The PDK used here is ASAP7 with modified .lib files: the timing, capacitance and power values were changed, while the .lef, .gds and wire RC files are unchanged. All results below are for the modified .lib, and differ from what the original PDK gives.

`src/rtl/lc4_div_seq.sv`:
```
// Sequential 16-bit unsigned restoring divider for the LC4 DIV/MOD path, one quotient bit per cycle.
// Optional feature macro: LC4_DIV_EARLY_OUT_EN (first CALC cycle checks dividend < divisor and exits early).

module cla16 (
    input  logic [15:0] a,
    input  logic [15:0] b,
    input  logic        cin,
    output logic [15:0] sum
);
    logic [15:0] g, p, c;
    logic [2:0]  grp_g, grp_p;
    logic [3:0]  grp_c;

    // Four 4-bit groups; group carries come from lookahead, bit carries ripple inside each group.
    always_comb begin
        g = a & b;
        p = a ^ b;
        for (int k = 0; k < 3; k++) begin
            grp_g[k] = g[4*k+3] | (p[4*k+3] & g[4*k+2]) | (p[4*k+3] & p[4*k+2] & g[4*k+1])
                     | (p[4*k+3] & p[4*k+2] & p[4*k+1] & g[4*k]);
            grp_p[k] = &p[4*k +: 4];
        end
        grp_c[0] = cin;
        for (int k = 1; k < 4; k++) begin
            grp_c[k] = grp_g[k-1] | (grp_p[k-1] & grp_c[k-1]);
        end
        for (int k = 0; k < 4; k++) begin
            c[4*k] = grp_c[k];
            for (int j = 1; j < 4; j++) begin
                c[4*k+j] = g[4*k+j-1] | (p[4*k+j-1] & c[4*k+j-1]);
            end
        end
        sum = p ^ c;
    end
endmodule

module lc4_div_seq #(
    parameter logic [15:0] DIV0_QUOT = 16'h0000,
    parameter logic [15:0] DIV0_REM  = 16'h0000
) (
    input  logic        clk,
    input  logic        rst_n,
    input  logic        in_valid,
    output logic        in_ready,
    input  logic [15:0] dividend,
    input  logic [15:0] divisor,
    output logic        out_valid,
    input  logic        out_ready,
    output logic [15:0] quotient,
    output logic [15:0] remainder,
    output logic        busy
);
    typedef enum logic [1:0] {S_IDLE, S_CALC, S_DONE} state_e;

    state_e      state_q, state_d;
    logic [15:0] quot_q, quot_d, rem_q, rem_d, dsor_q, dsor_d;
    logic [3:0]  cnt_q, cnt_d;
    logic [15:0] cla_a, cla_b, cla_sum;
    logic        accept, cout15, ge, early_chk;

    assign accept = (state_q == S_IDLE) && in_valid;

`ifdef LC4_DIV_EARLY_OUT_EN
    logic chk_q, chk_d;

    // High only during the first CALC cycle, when the adder compares the raw dividend instead.
    always_comb chk_d = accept && (divisor != 16'h0000);

    always_ff @(posedge clk or negedge rst_n) begin
        if (!rst_n) chk_q <= 1'b0;
        else        chk_q <= chk_d;
    end

    assign early_chk = chk_q;
`else
    assign early_chk = 1'b0;
`endif

    // Trial subtraction S[15:0] - divisor; the shifted-out R[15] is S[16] and forces ge.
    assign cla_a = early_chk ? quot_q : {rem_q[14:0], quot_q[15]};
    assign cla_b = ~dsor_q;

    cla16 u_cla (
        .a   (cla_a),
        .b   (cla_b),
        .cin (1'b1),
        .sum (cla_sum)
    );

    assign cout15 = (cla_a[15] & cla_b[15])
                  | ((cla_a[15] ^ cla_b[15]) & (cla_a[15] ^ cla_b[15] ^ cla_sum[15]));
    assign ge     = rem_q[15] | cout15;

    // NOTE: every *_d gets its hold value first so no path through this block can infer a latch.
    always_comb begin
        state_d = state_q;
        quot_d  = quot_q;
        rem_d   = rem_q;
        dsor_d  = dsor_q;
        cnt_d   = cnt_q;
        unique case (state_q)
            S_IDLE: begin
                if (in_valid) begin
                    dsor_d = divisor;
                    cnt_d  = 4'd15;
                    if (divisor == 16'h0000) begin
                        quot_d  = DIV0_QUOT;
                        rem_d   = DIV0_REM;
                        state_d = S_DONE;
                    end else begin
                        quot_d  = dividend;
                        rem_d   = 16'h0000;
                        state_d = S_CALC;
                    end
                end
            end
            S_CALC: begin
                if (early_chk) begin
                    if (!cout15) begin
                        quot_d  = 16'h0000;
                        rem_d   = quot_q;
                        state_d = S_DONE;
                    end
                end else begin
                    rem_d  = ge ? cla_sum : cla_a;
                    quot_d = {quot_q[14:0], ge};
                    if (cnt_q == 4'd0) state_d = S_DONE;
                    else               cnt_d   = cnt_q - 4'd1;
                end
            end
            S_DONE: begin
                if (out_ready) state_d = S_IDLE;
            end
            default: state_d = S_IDLE;
        endcase
    end

    // NOTE: non-blocking assignments here so every flop samples pre-edge values regardless of order.
    always_ff @(posedge clk or negedge rst_n) begin
        if (!rst_n) begin
            state_q <= S_IDLE;
            quot_q  <= 16'h0000;
            rem_q   <= 16'h0000;
            dsor_q  <= 16'h0000;
            cnt_q   <= 4'd0;
        end else begin
            state_q <= state_d;
            quot_q  <= quot_d;
            rem_q   <= rem_d;
            dsor_q  <= dsor_d;
            cnt_q   <= cnt_d;
        end
    end

    assign in_ready  = (state_q == S_IDLE);
    assign out_valid = (state_q == S_DONE);
    assign busy      = (state_q == S_CALC) || (state_q == S_DONE);
    assign quotient  = quot_q;
    assign remainder = rem_q;
endmodule
```
`config.mk`:
```
export PLATFORM = asap7
export DESIGN_NAME = lc4_div_seq
export DESIGN_NICKNAME = d
export VERILOG_FILES = /design/src/rtl/lc4_div_seq.sv
export SDC_FILE = /design/constraint.sdc
export NUM_CORES = 1
export LEC_CHECK = 0
export BC_NLDM_LIB_FILES = /design/modified/asap7sc7p5t_AO_RVT_FF_nldm_211120.lib /design/modified/asap7sc7p5t_INVBUF_RVT_FF_nldm_220122.lib /design/modified/asap7sc7p5t_OA_RVT_FF_nldm_211120.lib /design/modified/asap7sc7p5t_SIMPLE_RVT_FF_nldm_211120.lib /design/modified/asap7sc7p5t_SEQ_RVT_FF_nldm_220123.lib
export BUFFER_PORTS_ARGS = -buffer_cell BUFx3_ASAP7_75t_R
export CORE_MARGIN = 1
export CORE_UTILIZATION = 50
export CORNER = BC
export CTS_BUF_LIST = BUFx4_ASAP7_75t_R BUFx8_ASAP7_75t_R BUFx16f_ASAP7_75t_R
export DETAILED_ROUTE_END_ITERATION = 12
export PLACE_DENSITY = 0.87
export SETUP_SLACK_MARGIN = 15.0
export SLEW_MARGIN = 20
export SYNTH_ARGS = -nofsm -noshare
export SYNTH_HDL_FRONTEND = slang
export SYNTH_SLANG_ARGS = --single-unit
```
`constraint.sdc`:
```
# times in ps, capacitances in fF
create_clock -name clk -period 720 [get_ports clk]
set_input_delay 144 -clock clk [delete_from_list [all_inputs] [get_ports clk]]
set_output_delay 144 -clock clk [all_outputs]
set_load 5 [all_outputs]
```
`asap7_excerpts/config.mk`:
```
# From asap7/config.mk (excerpt)
# A value set with ?= is a default, which the design's own settings replace.
export DONT_USE_CELLS          = *x1p*_ASAP7* *xp*_ASAP7*
export DONT_USE_CELLS          += SDF* ICG*
export MIN_ROUTING_LAYER       ?= M2
export MIN_CLK_ROUTING_LAYER   ?= M4
export MAX_ROUTING_LAYER       ?= M7
```
`asap7_excerpts/tech.lef`:
```
# From asap7/lef/asap7_tech_1x_201209.lef (excerpt)
LAYER M2
  TYPE ROUTING ;
  DIRECTION HORIZONTAL ;
  WIDTH 0.018 ;
  PITCH 0.045 0.036 ;
END M2
LAYER M3
  TYPE ROUTING ;
  DIRECTION VERTICAL ;
  PITCH 0.036 ;
  WIDTH 0.018 ;
END M3
LAYER M4
  TYPE ROUTING ;
  DIRECTION HORIZONTAL ;
  PITCH 0.048 ;
  WIDTH 0.024 ;
END M4
LAYER M5
  TYPE ROUTING ;
  DIRECTION VERTICAL ;
  PITCH 0.048 ;
  WIDTH 0.024 ;
END M5
LAYER M6
  TYPE ROUTING ;
  DIRECTION HORIZONTAL ;
  PITCH 0.064 ;
  WIDTH 0.032 ;
END M6
LAYER M7
  TYPE ROUTING ;
  DIRECTION VERTICAL ;
  PITCH 0.064 ;
  WIDTH 0.032 ;
  TYPE ROUTING ;
  DIRECTION VERTICAL ;
END M7
# From asap7/lef/asap7sc7p5t_28_R_1x_220121a.lef (excerpt)
SITE asap7sc7p5t
  CLASS CORE ;
  SIZE 0.054 BY 0.270 ;
END asap7sc7p5t
```
`asap7_excerpts/setRC.tcl`:
```
# From asap7/setRC.tcl (excerpt)
# Resistance in kohm and capacitance in fF, per um of wire. Final timing uses extracted values instead.
set_layer_rc -layer M2 -resistance 4.62311E-02 -capacitance 1.84542E-01
set_layer_rc -layer M3 -resistance 3.63251E-02 -capacitance 1.53955E-01
set_layer_rc -layer M4 -resistance 2.03083E-02 -capacitance 1.89434E-01
set_layer_rc -layer M5 -resistance 1.93005E-02 -capacitance 1.71593E-01
set_layer_rc -layer M6 -resistance 1.18619E-02 -capacitance 1.76146E-01
set_layer_rc -layer M7 -resistance 1.25311E-02 -capacitance 1.47030E-01
set_wire_rc -signal -resistance 3.23151E-02 -capacitance 1.73323E-01
set_wire_rc -clock -resistance 5.13971E-02 -capacitance 1.44549E-01
```
`asap7_excerpts/modified/cells.lib`:
```
/* modified .lib: these are not the original PDK's values */
/* Excerpt of the modified library that the flow read. Cells: for some kinds of gate, the type with
   the most total area after synthesis. Some cells of the worst setup path after layout are
   included. Delay tables are given for some arcs of that path, cut to the rows and columns near its
   slews and loads. Where several tables fit an arc's edges, the slowest sets its delay; tables that
   set no delay on this path are left out. The other tables are samples, cut to their first index
   points. Units and nominal conditions, the same in each file, are given once. Everything else is
   left out. */
/* /design/modified/asap7sc7p5t_AO_RVT_FF_nldm_211120.lib (modified) */
library (asap7sc7p5t_AO_RVT_FF_nldm_211120) {
  delay_model : table_lookup;
  capacitive_load_unit (1,ff);
  leakage_power_unit : "1pW";
  time_unit : "1ps";
  voltage_unit : "1V";
  input_threshold_pct_fall : 50;
  input_threshold_pct_rise : 50;
  nom_voltage : 0.77;
  output_threshold_pct_fall : 50;
  output_threshold_pct_rise : 50;
  slew_lower_threshold_pct_fall : 10;
  slew_lower_threshold_pct_rise : 10;
  slew_upper_threshold_pct_fall : 90;
  slew_upper_threshold_pct_rise : 90;
  lu_table_template (delay_template_7x7_x1) {
    variable_1 : input_net_transition;
    variable_2 : total_output_net_capacitance;
  }
  power_lut_template (power_template_7x7_x1) {
    variable_1 : input_transition_time;
    variable_2 : total_output_net_capacitance;
  }
  cell (AO21x1_ASAP7_75t_R) {
    area : 0.08748;
    leakage_power () {
      value : 89.3965;
    }
    pin (Y) {
      direction : output;
      function : "(A1 * A2) + (B)";
      internal_power () {
        related_pin : "B";
        when : "(!A1 * !A2)";
        rise_power (power_template_7x7_x1) {
          index_1 ("5, 10, 20");
          index_2 ("0.72, 1.44");
          values ( \
            "0.174388, 0.182592", \
            "0.166015, 0.172766", \
            "0.161112, 0.167231" \
          );
        }
      }
    }
    pin (A1) {
      direction : input;
      capacitance : 0.613808;
    }
    pin (A2) {
      direction : input;
      capacitance : 0.627831;
    }
    pin (B) {
      direction : input;
      capacitance : 0.628118;
    }
  }
  cell (AO32x1_ASAP7_75t_R) {
    area : 0.11664;
    pin (Y) {
      direction : output;
      function : "(A1 * A2 * A3) + (B1 * B2)";
      timing () {
        related_pin : "A3";
        timing_sense : positive_unate;
        timing_type : combinational;
        when : "(A1 * A2 * B1 * !B2)";
        cell_fall (delay_template_7x7_x1) {
          index_1 ("10, 20, 40");
          index_2 ("0.72, 1.44");
          values ( \
            "32.41, 35.9009", \
            "35.8075, 39.2994", \
            "41.6982, 45.2093" \
          );
        }
      }
    }
    pin (A1) {
      direction : input;
      capacitance : 0.550374;
    }
    pin (A2) {
      direction : input;
      capacitance : 0.46504;
    }
    pin (A3) {
      direction : input;
      capacitance : 0.512274;
    }
    pin (B1) {
      direction : input;
      capacitance : 0.48105;
    }
    pin (B2) {
      direction : input;
      capacitance : 0.438658;
    }
  }
}
/* /design/modified/asap7sc7p5t_INVBUF_RVT_FF_nldm_220122.lib (modified) */
library (asap7sc7p5t_INVBUF_RVT_FF_nldm_211120) {
  lu_table_template (delay_template_7x7_x1) {
    variable_1 : input_net_transition;
    variable_2 : total_output_net_capacitance;
  }
  cell (BUFx2_ASAP7_75t_R) {
    area : 0.0729;
    leakage_power () {
      value : 100.025;
    }
    pin (Y) {
      direction : output;
      function : "A";
      timing () {
        related_pin : "A";
        timing_sense : positive_unate;
        timing_type : combinational;
        cell_rise (delay_template_7x7_x1) {
          index_1 ("5, 10");
          index_2 ("1.44, 2.88, 5.76");
          values ( \
            "14.8863, 17.5691, 22.3264", \
            "16.675, 19.351, 24.1112" \
          );
        }
      }
    }
    pin (A) {
      direction : input;
      capacitance : 0.473174;
    }
  }
  cell (INVx1_ASAP7_75t_R) {
    area : 0.04374;
    leakage_power () {
      value : 48.9243;
    }
    pin (Y) {
      direction : output;
      function : "!A";
      timing () {
        related_pin : "A";
        timing_sense : negative_unate;
        timing_type : combinational;
        cell_rise (delay_template_7x7_x1) {
          index_1 ("20, 40, 80");
          index_2 ("0.72, 1.44");
          values ( \
            "15.5485, 20.6827", \
            "20.7329, 27.5413", \
            "27.8665, 37.2145" \
          );
        }
      }
    }
    pin (A) {
      direction : input;
      capacitance : 0.50595;
    }
  }
}
/* /design/modified/asap7sc7p5t_OA_RVT_FF_nldm_211120.lib (modified) */
library (asap7sc7p5t_OA_RVT_FF_nldm_211120) {
  lu_table_template (delay_template_7x7_x1) {
    variable_1 : input_net_transition;
    variable_2 : total_output_net_capacitance;
  }
  cell (OA211x2_ASAP7_75t_R) {
    area : 0.11664;
    pin (Y) {
      direction : output;
      function : "(A1 * B * C) + (A2 * B * C)";
      timing () {
        related_pin : "A2";
        timing_sense : positive_unate;
        timing_type : combinational;
        cell_fall (delay_template_7x7_x1) {
          index_1 ("20, 40");
          index_2 ("1.44, 2.88");
          values ( \
            "35.6664, 39.4002", \
            "43.2214, 46.9247" \
          );
        }
      }
    }
    pin (A1) {
      direction : input;
      capacitance : 0.454579;
    }
    pin (A2) {
      direction : input;
      capacitance : 0.479152;
    }
    pin (B) {
      direction : input;
      capacitance : 0.367094;
    }
    pin (C) {
      direction : input;
      capacitance : 0.375699;
    }
  }
  cell (OAI22x1_ASAP7_75t_R) {
    area : 0.1458;
    leakage_power () {
      value : 163.306;
    }
    pin (Y) {
      direction : output;
      function : "(!A1 * !A2) + (!B1 * !B2)";
    }
    pin (A1) {
      direction : input;
      capacitance : 1.00602;
    }
    pin (A2) {
      direction : input;
      capacitance : 1.12156;
    }
    pin (B1) {
      direction : input;
      capacitance : 0.927688;
    }
    pin (B2) {
      direction : input;
      capacitance : 1.04938;
    }
  }
}
/* /design/modified/asap7sc7p5t_SIMPLE_RVT_FF_nldm_211120.lib (modified) */
library (asap7sc7p5t_SIMPLE_RVT_FF_nldm_250407) {
  lu_table_template (delay_template_7x7) {
    variable_1 : input_net_transition;
    variable_2 : total_output_net_capacitance;
  }
  power_lut_template (power_template_7x7) {
    variable_1 : input_transition_time;
    variable_2 : total_output_net_capacitance;
  }
  cell (AND2x2_ASAP7_75t_R) {
    area : 0.08748;
    cell_leakage_power : 168.157;
    leakage_power () {
      value : 168.157;
    }
    pin (Y) {
      direction : output;
      function : "(A * B)";
      timing () {
        related_pin : "A";
        timing_sense : positive_unate;
        timing_type : combinational;
        cell_rise (delay_template_7x7) {
          index_1 ("5, 10, 20");
          index_2 ("1.44, 2.88");
          values ( \
            "14.3666, 16.8266", \
            "15.3255, 17.7832", \
            "17.0369, 19.5076" \
          );
        }
      }
    }
    pin (A) {
      direction : input;
      capacitance : 0.497664;
    }
    pin (B) {
      direction : input;
      capacitance : 0.50777;
    }
  }
  cell (FAx1_ASAP7_75t_R) {
    area : 0.20412;
    cell_leakage_power : 254.502;
    leakage_power () {
      value : 254.502;
    }
    pin (CON) {
      direction : output;
      function : "(!A * !B) + (!A * !CI) + (!B * !CI)";
      timing () {
        related_pin : "CI";
        timing_sense : negative_unate;
        timing_type : combinational;
        when : "(!A * B)";
        cell_rise (delay_template_7x7) {
          index_1 ("10, 20, 40");
          index_2 ("0.72, 1.44, 2.88");
          values ( \
            "21.3073, 26.8947, 37.7993", \
            "25.7141, 31.2765, 42.1924", \
            "32.9438, 39.7077, 51.2728" \
          );
        }
      }
      internal_power () {
        related_pin : "CI";
        rise_power (power_template_7x7) {
          index_1 ("5, 10");
          index_2 ("0.72, 1.44, 2.88");
          values ( \
            "0.575072, 0.579033, 0.58195", \
            "0.566609, 0.57282, 0.578184" \
          );
        }
      }
    }
    pin (SN) {
      direction : output;
      function : "(A * B * !CI) + (A * !B * CI) + (!A * B * CI) + (!A * !B * !CI)";
    }
    pin (A) {
      direction : input;
      capacitance : 1.63462;
    }
    pin (B) {
      direction : input;
      capacitance : 1.79358;
    }
    pin (CI) {
      direction : input;
      capacitance : 1.32103;
    }
  }
  cell (NAND2x1_ASAP7_75t_R) {
    area : 0.08748;
    cell_leakage_power : 89.0878;
    leakage_power () {
      value : 89.0878;
    }
    pin (Y) {
      direction : output;
      function : "(!A) + (!B)";
      timing () {
        related_pin : "B";
        timing_sense : negative_unate;
        timing_type : combinational;
        cell_fall (delay_template_7x7) {
          index_1 ("40, 80");
          index_2 ("5.76, 11.52");
          values ( \
            "37.5455, 55.9384", \
            "47.7128, 71.672" \
          );
        }
      }
    }
    pin (A) {
      direction : input;
      capacitance : 0.776866;
    }
    pin (B) {
      direction : input;
      capacitance : 0.777996;
    }
  }
  cell (NOR2x1_ASAP7_75t_R) {
    area : 0.08748;
    cell_leakage_power : 60.0935;
    leakage_power () {
      value : 60.0935;
    }
    pin (Y) {
      direction : output;
      function : "(!A * !B)";
      timing () {
        related_pin : "A";
        timing_sense : negative_unate;
        timing_type : combinational;
        cell_rise (delay_template_7x7) {
          index_1 ("5, 10, 20");
          index_2 ("0.72, 1.44");
          values ( \
            "8.23732, 10.5307", \
            "9.71692, 12.0835", \
            "11.6231, 14.4448" \
          );
        }
      }
    }
    pin (A) {
      direction : input;
      capacitance : 0.773502;
    }
    pin (B) {
      direction : input;
      capacitance : 0.783975;
    }
  }
  cell (OR3x1_ASAP7_75t_R) {
    area : 0.08748;
    cell_leakage_power : 101.929;
    leakage_power () {
      value : 101.929;
    }
    pin (Y) {
      direction : output;
      function : "(A) + (B) + (C)";
      timing () {
        related_pin : "A";
        timing_sense : positive_unate;
        timing_type : combinational;
        cell_rise (delay_template_7x7) {
          index_1 ("5, 10");
          index_2 ("0.72, 1.44, 2.88");
          values ( \
            "10.1852, 12.3074, 16.2851", \
            "11.62, 13.7449, 17.7303" \
          );
        }
      }
    }
    pin (A) {
      direction : input;
      capacitance : 0.483734;
    }
    pin (B) {
      direction : input;
      capacitance : 0.453758;
    }
    pin (C) {
      direction : input;
      capacitance : 0.478238;
    }
  }
  cell (TIEHIx1_ASAP7_75t_R) {
    area : 0.04374;
    cell_leakage_power : 1.02052;
    leakage_power () {
      value : 1.02052;
    }
    pin (H) {
      direction : output;
      function : "1";
    }
  }
  cell (XNOR2x2_ASAP7_75t_R) {
    area : 0.16038;
    cell_leakage_power : 239.266;
    leakage_power () {
      value : 239.266;
    }
    pin (Y) {
      direction : output;
      function : "(A * B) + (!A * !B)";
      timing () {
        related_pin : "A";
        timing_sense : non_unate;
        timing_type : combinational;
        cell_rise (delay_template_7x7) {
          index_1 ("5, 10");
          index_2 ("1.44, 2.88, 5.76");
          values ( \
            "23.0162, 25.533, 30.0516", \
            "24.2987, 26.8215, 31.3355" \
          );
        }
      }
    }
    pin (A) {
      direction : input;
      capacitance : 0.833325;
    }
    pin (B) {
      direction : input;
      capacitance : 0.781042;
    }
  }
}
/* /design/modified/asap7sc7p5t_SEQ_RVT_FF_nldm_220123.lib (modified) */
library (asap7sc7p5t_SEQ_RVT_FF_nldm_220123) {
  lu_table_template (delay_template_7x7) {
    variable_1 : input_net_transition;
    variable_2 : total_output_net_capacitance;
  }
  power_lut_template (passive_power_template_7x1) {
    variable_1 : input_transition_time;
  }
  cell (DFFASRHQNx1_ASAP7_75t_R) {
    area : 0.37908;
    leakage_power () {
      value : 350.835;
    }
    pin (QN) {
      direction : output;
      function : "IQN";
      timing () {
        related_pin : "CLK";
        timing_sense : non_unate;
        timing_type : rising_edge;
        cell_rise (delay_template_7x7) {
          index_1 ("20, 40");
          index_2 ("1.44, 2.88, 5.76");
          values ( \
            "63.9342, 72.2738, 86.1147", \
            "69.5493, 77.8912, 91.7312" \
          );
        }
      }
    }
    pin (CLK) {
      direction : input;
      capacitance : 0.518247;
      internal_power () {
        when : "(!D * !RESETN * !SETN * !QN)";
        rise_power (passive_power_template_7x1) {
          index_1 ("5, 10");
          values ( \
            "0.404745, 0.398889" \
          );
        }
      }
    }
    pin (D) {
      direction : input;
      capacitance : 0.642132;
    }
    pin (RESETN) {
      direction : input;
      capacitance : 0.826996;
    }
    pin (SETN) {
      direction : input;
      capacitance : 1.19939;
    }
    ff (IQN,IQNN) {
      clear : "!SETN";
      clocked_on : "CLK";
      next_state : "!D";
      preset : "!RESETN";
    }
  }
}
```
(results with the modified .lib)
Yosys cells after proc, flatten, opt, wreduce, memory -nomap -nowiden:

Index checks and enable logic that the tools add are counted.

* input port bits: 36
* flip-flop bits (word level): 54

* bitwise logic cells: 62
* equality and inequality tests: 6
* reductions and logical operators: 12
* mux-type cells: 14
* add/subtract/negate cells: 1

Operators with widths (count)
* 2-to-1 mux 16 bit: 4
* case mux 16 bit (2 select lines): 2
* XOR 16 bit: 2
* bitwise AND 1 bit: 30
* OR 1 bit: 26
* zero test 16 bit: 1
* inverter 16 bit: 1
* bitwise AND 15 bit: 1
* AND reduction 4 bit: 3
* 2-to-1 mux 2 bit: 4
* 2-to-1 mux 4 bit: 2
* case mux 4 bit (2 select lines): 1
* != test 2 bit, second input constant: 3
* case mux 2 bit (3 select lines): 1
* AND reduction 3 bit: 2
* zero test 4 bit: 1
* AND reduction 2 bit: 2
* subtractor 4 x 1 -> 4 bit, second input constant: 1
* equality test 2 x 1 -> 1 bit, second input constant: 1
* equality test 2 bit, second input constant: 1
* zero test 2 bit: 1
* != test 2 x 1 -> 1 bit, second input constant: 1
* nonzero test 2 bit: 1
* XOR 1 bit: 2
* logical OR 1 bit: 1

Depth between registers and ports, before layout:

* word-level depth: 24
* mapped depth: 15
* mapped depth without buffers: 14

Hierarchy:

A second synthesis with hierarchy kept.

* cell total of the unflattened synthesis: 306
* area, all modules: 45.796 µm²

Modules (own cells, without submodules)
* lc4_div_seq: instances 1, cells each 241, area an instance 37.995 µm², sequential area each 20.470 µm²
* cla16: instances 1, cells each 65, area an instance 7.800 µm², sequential area each 0.000 µm²

Worst setup path after synthesis:

OpenSTA, ideal clock, no wires.

* path kind: register -> register
* start: register rem_q[7] (netlist: remainder[7])
* end: register rem_q[14] (netlist: remainder[14])
* buffers on the path: 1
* cell stages (with the launch flop): 16
* path slack: 204.6 ps
* data required time: 698.0 ps
* arrival time: 493.3 ps
* cell sequence: DFFASRHQNx1 -> INVx2 -> OA211x2 -> AO21x1 -> AO32x1 -> AO21x1 -> FAx1 -> INVx1 -> FAx1 -> FAx1 -> INVx1 -> MAJx2 -> BUFx2 -> AND3x1 -> AO21x1 -> AO32x1

* cells in the longest elaborated chain, start to end: 17

RTL lines
* start: declaration: RTL line 56 `logic [15:0] quot_q, quot_d, rem_q, rem_d, dsor_q, dsor_d;`
* start signal: assignment: RTL line 149 `rem_q <= rem_d;`
* XOR 16 bit / bitwise AND 15 bit (equally long branches): RTL line 17, 16
* AND reduction 4 bit / bitwise AND 1 bit (equally long branches): RTL line 21, 20
* bitwise AND 1 bit / OR 1 bit (equally long branches): RTL line 25, 20
* OR 1 bit *: RTL line 25 `grp_c[k] = grp_g[k-1] | (grp_p[k-1] & grp_c[k-1]);`
* bitwise AND 1 bit *: RTL line 30 `c[4*k+j] = g[4*k+j-1] | (p[4*k+j-1] & c[4*k+j-1]);`
* OR 1 bit *: RTL line 30
* bitwise AND 1 bit *: RTL line 30
* OR 1 bit *: RTL line 30
* bitwise AND 1 bit: RTL line 30
* OR 1 bit: RTL line 30
* XOR 16 bit *: RTL line 33 `sum = p ^ c;`
* XOR 1 bit: RTL line 91 `| ((cla_a[15] ^ cla_b[15]) & (cla_a[15] ^ cla_b[15] ^ cla_sum[15]));`
* bitwise AND 1 bit: RTL line 91
* OR 1 bit: RTL line 91
* OR 1 bit: RTL line 92 `assign ge = rem_q[15] | cout15;`
* 2-to-1 mux 16 bit *: RTL line 125 `rem_d = ge ? cla_sum : cla_a;`
* case mux 16 bit (2 select lines) *: RTL line 101 `unique case (state_q)`

Mark *: on every way between the ends. The rest lies on a longest branch, timed or not.
A chain may end at the register's enable or synchronous reset.

Worst setup path in the final report:

* start: register rem_q[8] (netlist: remainder[8])
* end: register rem_q[4] (netlist: remainder[4])

* cells in the longest elaborated chain, start to end: 18

RTL lines
* bitwise AND 15 bit / XOR 16 bit (equally long branches): RTL line 16, 17
* bitwise AND 1 bit (on tied branches): RTL line 19, 20
* OR 1 bit / bitwise AND 1 bit (equally long branches): RTL line 19, 20
* OR 1 bit: RTL line 20 `| (p[4*k+3] & p[4*k+2] & p[4*k+1] & g[4*k]);`
* OR 1 bit *: RTL line 25
* bitwise AND 1 bit *: RTL line 30
* OR 1 bit *: RTL line 30
* bitwise AND 1 bit *: RTL line 30
* (+2 left out)
* OR 1 bit *: RTL line 30
* XOR 16 bit *: RTL line 33
* XOR 1 bit *: RTL line 91
* bitwise AND 1 bit *: RTL line 91
* OR 1 bit *: RTL line 91
* OR 1 bit *: RTL line 92
* 2-to-1 mux 16 bit *: RTL line 125
* case mux 16 bit (2 select lines) *: RTL line 101

Marks and branches as above.

The excerpt's cells in the synthesized netlist:

Cells by type
* DFFASRHQNx1: count 54, area 20.470 µm²
* AO21x1: count 40, area 3.499 µm²
* FAx1: count 11, area 2.245 µm²
* INVx1: count 50, area 2.187 µm²
* XNOR2x2: count 12, area 1.925 µm²
* AO32x1: count 13, area 1.516 µm²
* AND2x2: count 15, area 1.312 µm²
* BUFx2: count 16, area 1.166 µm²
* OAI22x1: count 5, area 0.729 µm²
* NAND2x1: count 8, area 0.700 µm²
* NOR2x1: count 6, area 0.525 µm²
* OR3x1: count 5, area 0.437 µm²
* OA211x2: count 2, area 0.233 µm²
* TIEHIx1: count 1, area 0.044 µm²
* other types (20): count 65, area 8.092 µm²
* total: count 303, area 45.081 µm²

Slew, load and delay along the final worst setup path:

Extracted parasitics: loads include the wires, and delays are computed at the effective capacitance, not at the whole load.

* path kind: register -> register
* launch clock arrival: 51.5 ps

Arcs
* DFFASRHQNx1: timing arc CLK to QN, edges rise to rise, input wire delay 0.0 ps, slew at the input 28.2 ps, fanout 3, load 4.02 fF, arc delay 79.9 ps, arrival at the output 131.3 ps
* INVx2: timing arc A to Y, edges rise to fall, input wire delay 0.5 ps, slew at the input 50.1 ps, fanout 5, load 3.33 fF, arc delay 25.7 ps, arrival at the output 157.5 ps
* OA211x2: timing arc A2 to Y, edges fall to fall, input wire delay 0.2 ps, slew at the input 33.8 ps, fanout 1, load 0.78 fF, arc delay 39.2 ps, arrival at the output 196.9 ps
* AO21x1: timing arc B to Y, edges fall to fall, input wire delay 0.1 ps, slew at the input 12.8 ps, fanout 1, load 0.63 fF, arc delay 23.2 ps, arrival at the output 220.1 ps
* AO32x1: timing arc A3 to Y, edges fall to fall, input wire delay 0.0 ps, slew at the input 10.5 ps, fanout 1, load 0.91 fF, arc delay 33.5 ps, arrival at the output 253.6 ps
* AO21x1: timing arc B to Y, edges fall to fall, input wire delay 0.1 ps, slew at the input 13.4 ps, fanout 1, load 1.56 fF, arc delay 27.2 ps, arrival at the output 281.0 ps
* FAx1: timing arc CI to CON, edges fall to rise, input wire delay 0.1 ps, slew at the input 16.0 ps, fanout 1, load 0.60 fF, arc delay 23.0 ps, arrival at the output 304.1 ps
* INVx1: timing arc A to Y, edges rise to fall, input wire delay 0.1 ps, slew at the input 41.8 ps, fanout 1, load 1.35 fF, arc delay 22.7 ps, arrival at the output 326.9 ps
* FAx1: timing arc CI to CON, edges fall to rise, input wire delay 0.1 ps, slew at the input 28.4 ps, fanout 1, load 1.48 fF, arc delay 35.1 ps, arrival at the output 362.0 ps
* FAx1: timing arc CI to CON, edges rise to fall, input wire delay 0.2 ps, slew at the input 52.3 ps, fanout 2, load 1.50 fF, arc delay 36.6 ps, arrival at the output 398.8 ps
* INVx1: timing arc A to Y, edges fall to rise, input wire delay 0.1 ps, slew at the input 46.7 ps, fanout 1, load 0.98 fF, arc delay 24.5 ps, arrival at the output 423.4 ps
* MAJx2: timing arc C to Y, edges rise to rise, input wire delay 0.1 ps, slew at the input 29.2 ps, fanout 16, load 11.86 fF, arc delay 51.3 ps, arrival at the output 474.8 ps
* NAND2x1: timing arc B to Y, edges rise to fall, input wire delay 4.1 ps, slew at the input 61.1 ps, fanout 12, load 9.55 fF, arc delay 56.1 ps, arrival at the output 535.1 ps
* AO21x1: timing arc A2 to Y, edges fall to fall, input wire delay 1.0 ps, slew at the input 95.3 ps, fanout 1, load 0.62 fF, arc delay 39.0 ps, arrival at the output 575.0 ps
* AO32x1: timing arc A3 to Y, edges fall to fall, input wire delay 0.1 ps, slew at the input 12.3 ps, fanout 1, load 0.91 fF, arc delay 34.1 ps, arrival at the output 609.2 ps

* arrival time: 609.3 ps
* data required time: 764.6 ps
* path slack: 155.3 ps

(results with the modified .lib)
==> metrics.cfg <==
[detailed_routing]
routedWlPerCell_um=1.94
drc=0
firstDrtPassIters=4
drtIter0Drc=118
routed_wl_um=937
postRouteAntennaNets=0
viasPerCell=7.05
num_vias=3413
drt-m2-wl_um=309
wl_m3_um=475
wl_m4_um=90

[clocking]
cts_tree=built
cts_made_buffers=5
clock_latency_ps=53
cts_sinks=54
cts-root-buf=BUFx4
clockBufferDepth=2
cts.clk_slew.worst_paths_ps=29
cts_resized=0
cts_hold_buf=0
htree_num_levels=2
cts_setup_buffers=0

[placement]
port_buffers=70
place_inst=476
dp_hpwl_um=703
gp_congestion=0.530

[setup_path]
cp_slowest_cell=DFFASRHQNx1
cp-end-kind=flip-flop
crit_chain=INVx2 -> OA211x2 -> AO21x1 -> AO32x1 -> AO21x1 -> FAx1 -> INVx1 -> FAx1 -> FAx1 -> INVx1 -> MAJx2 -> NAND2x1 -> AO21x1 -> AO32x1
critPathMaxStageDelay_ps=80
crit_fanout=16
critical_path.startpoint_type=flip-flop
crit_type=flip-flop to flip-flop
cp.required_ps=765
crit_arrival_ps=609

[power_and_ir_drop]
ir_drop_mv=3.70
power_frac_comb=0.657
switchingPower_w=0.000347
pwr-share-clk=0.069
power.internal_w=0.000619
powerDensity_nw_per_um2=17600
switching_share=0.359
leakagePower_nw=39.3
seq_power_share=0.273

[sta]
min_period_ps=565
fin_setup_tns_ps=0
relSlewSlack=0.449
fmax_mhz=1770
skew_ps=5.13
period_share=0.784
setup_viol=0
grt_setup_unrepaired=false
timing_hold_violations_final=0
slew_violations=0
worstMarginPinSlew_ps=176

[finish]
area_delta_synth_final_pct=22.1
final_cells=484
n_antenna_cell=0
drive_gt1_frac=0.349
layout.nets=462

[floorplan]
rows=34
ios=71
coreArea_um2=86.8
die_width_um=11.5
die_h_um=11.5
start_util=0.520
fp.dieArea_um2=132

[global_route]
grt_pass1_wl_um=1530
grt-ovfl-total=0
grt_pass1_vias=3161
grt_max_degree=55
grtUsageTotal=0.0879

[logic_synthesis]
synth_area_leaders=DFFASRHQNx1, AO21x1, AO222x2, FAx1, INVx1
yosysWarningCount=1
async_reset_ff_frac=1.00
synthesis.area_um2=45.1
ys_types=34
yosys.area.top_type=DFFASRHQNx1
synth_seq_area_share=0.454
ys.flop_type=DFFASRHQNx1
synth_seq_cells=54
avgSynthCellArea_um2=0.149
synthCells=303
synth_top_area_frac=0.454

[run]
cap_violations=0

[hold_path]
hold_class=flip-flop to flip-flop

[run_status]
status=completed

## cells in the final DEF (no fill, tap or decap), drive strengths merged, types with 2 or more instances in the layout
master	synthesis	layout
XNOR2	12	12
OR4	3	3
XOR2	4	4
FA	11	11
AND3	13	13
INV	57	59
NAND2	8	8
DFFASRHQN	54	54
TIEHI	1	54
OR2	3	3
AO22	3	3
AO222	16	16
AO21	40	40
NOR2	6	6
OAI22	5	5
OA21	3	3
AO32	13	13
AND2	16	16
BUF	18	75
OR3	5	5
OA211	2	2
AND4	3	3
## worst max-delay path, delay by kind of cell (launching register included)
family	cells	cell delay, ps
adders and majority gates	4	146
buffers and inverters	3	73
AOI/OAI and AO/OA	6	196
and+or+nand+nor	1	56
DFF	1	80
## flip-flops by register name (all words and copies together), names as in the netlist
signal / flops
quotient: 16
remainder: 16
dsor_q: 16
cnt_q: 4
state_q: 2
## final timing paths
path	end	cells past startpoint	startpoint	slack, ps
max	remainder[4]	14	remainder[8]	155
min	remainder[6]	1	remainder[6]	57
max reg2reg	remainder[4]	14	remainder[8]	155
min reg2reg	remainder[6]	1	remainder[6]	57
max in group asynchronous	remainder[0]	1	rst_n	584
min in group asynchronous	remainder[3]	1	rst_n	95
## cell usage after synthesis, types with 4 or more instances
library cell / count
AND2x2: 15
NAND2x1: 8
XOR2x2: 4
FAx1: 11
INVx2: 7
NOR2x1: 6
AO222x2: 16
AO32x1: 13
AO21x1: 40
INVx1: 50
DFFASRHQNx1: 54
OR3x1: 5
XNOR2x2: 12
OAI22x1: 5
BUFx2: 16
AND3x1: 12
## layout make-up
cell class,count,area (um2)
Clock buffer,5,0.510
Clock inverter,3,0.525
Fill cell,444,31.7
Inverter,57,2.60
Multi-Input combinational cell,173,20.5
Sequential cell,54,20.5
Tap cell,68,1.98
Tie cell,54,2.36
Timing Repair Buffer,70,6.12
## power groups by stage
stage	Sequential, W	Clock [W]	Combinational, W
2_1_floorplan	0.000254	0	0.000559
3_3_place_gp	0.000266	0	0.000626
3_5_place_dp	0.000268	0	0.000632
4_1_cts	0.000264	0.0000676	0.000634
5_1_grt	0.000268	0.0000705	0.000656
6_report	0.000264	0.0000671	0.000635
## kinds of logic after synthesis
logic type	count (synthesis)	share of synthesized area
AO/OA/AOI/OAI	86	0.225
buffers and inverters	75	0.0912
adder cells (fa/ha/maj)	12	0.0527
AND/OR/NAND/NOR	59	0.119
XOR/XNOR	16	0.0569
other	1	0.000970
flip-flops	54	0.454
## routing by layer
metal / part of all wire / GRT usage / up-vias
M7: 0 / 0 / -
M6: 0 / 0 / 0
M5: 0.065 / 0.0395 / 0
M4: 0.096 / 0.0153 / 60
M3: 0.51 / 0.175 / 276
M2: 0.33 / 0.203 / 1885
M1: - / - / 1192
## through the flow
stage / power [W] / utilization / setup WS, ps / instance area (um2) / hold slack, ps
floorplan: 0.000812 / - / 205 / 47.4 / 55.2
global placement: 0.000892 / 0.622 / 173 / 54.0 / 57.0
detailed placement: 0.000900 / 0.622 / 170 / 54.0 / 57.6
CTS: 0.000965 / 0.634 / 164 / 55.0 / 57.5
global route: 0.000995 / 0.634 / 130 / 55.0 / 59.2
finish: 0.000966 / 0.634 / 155 / 55.0 / 57.1
No activity file was read; power rests on OpenSTA's default activity.
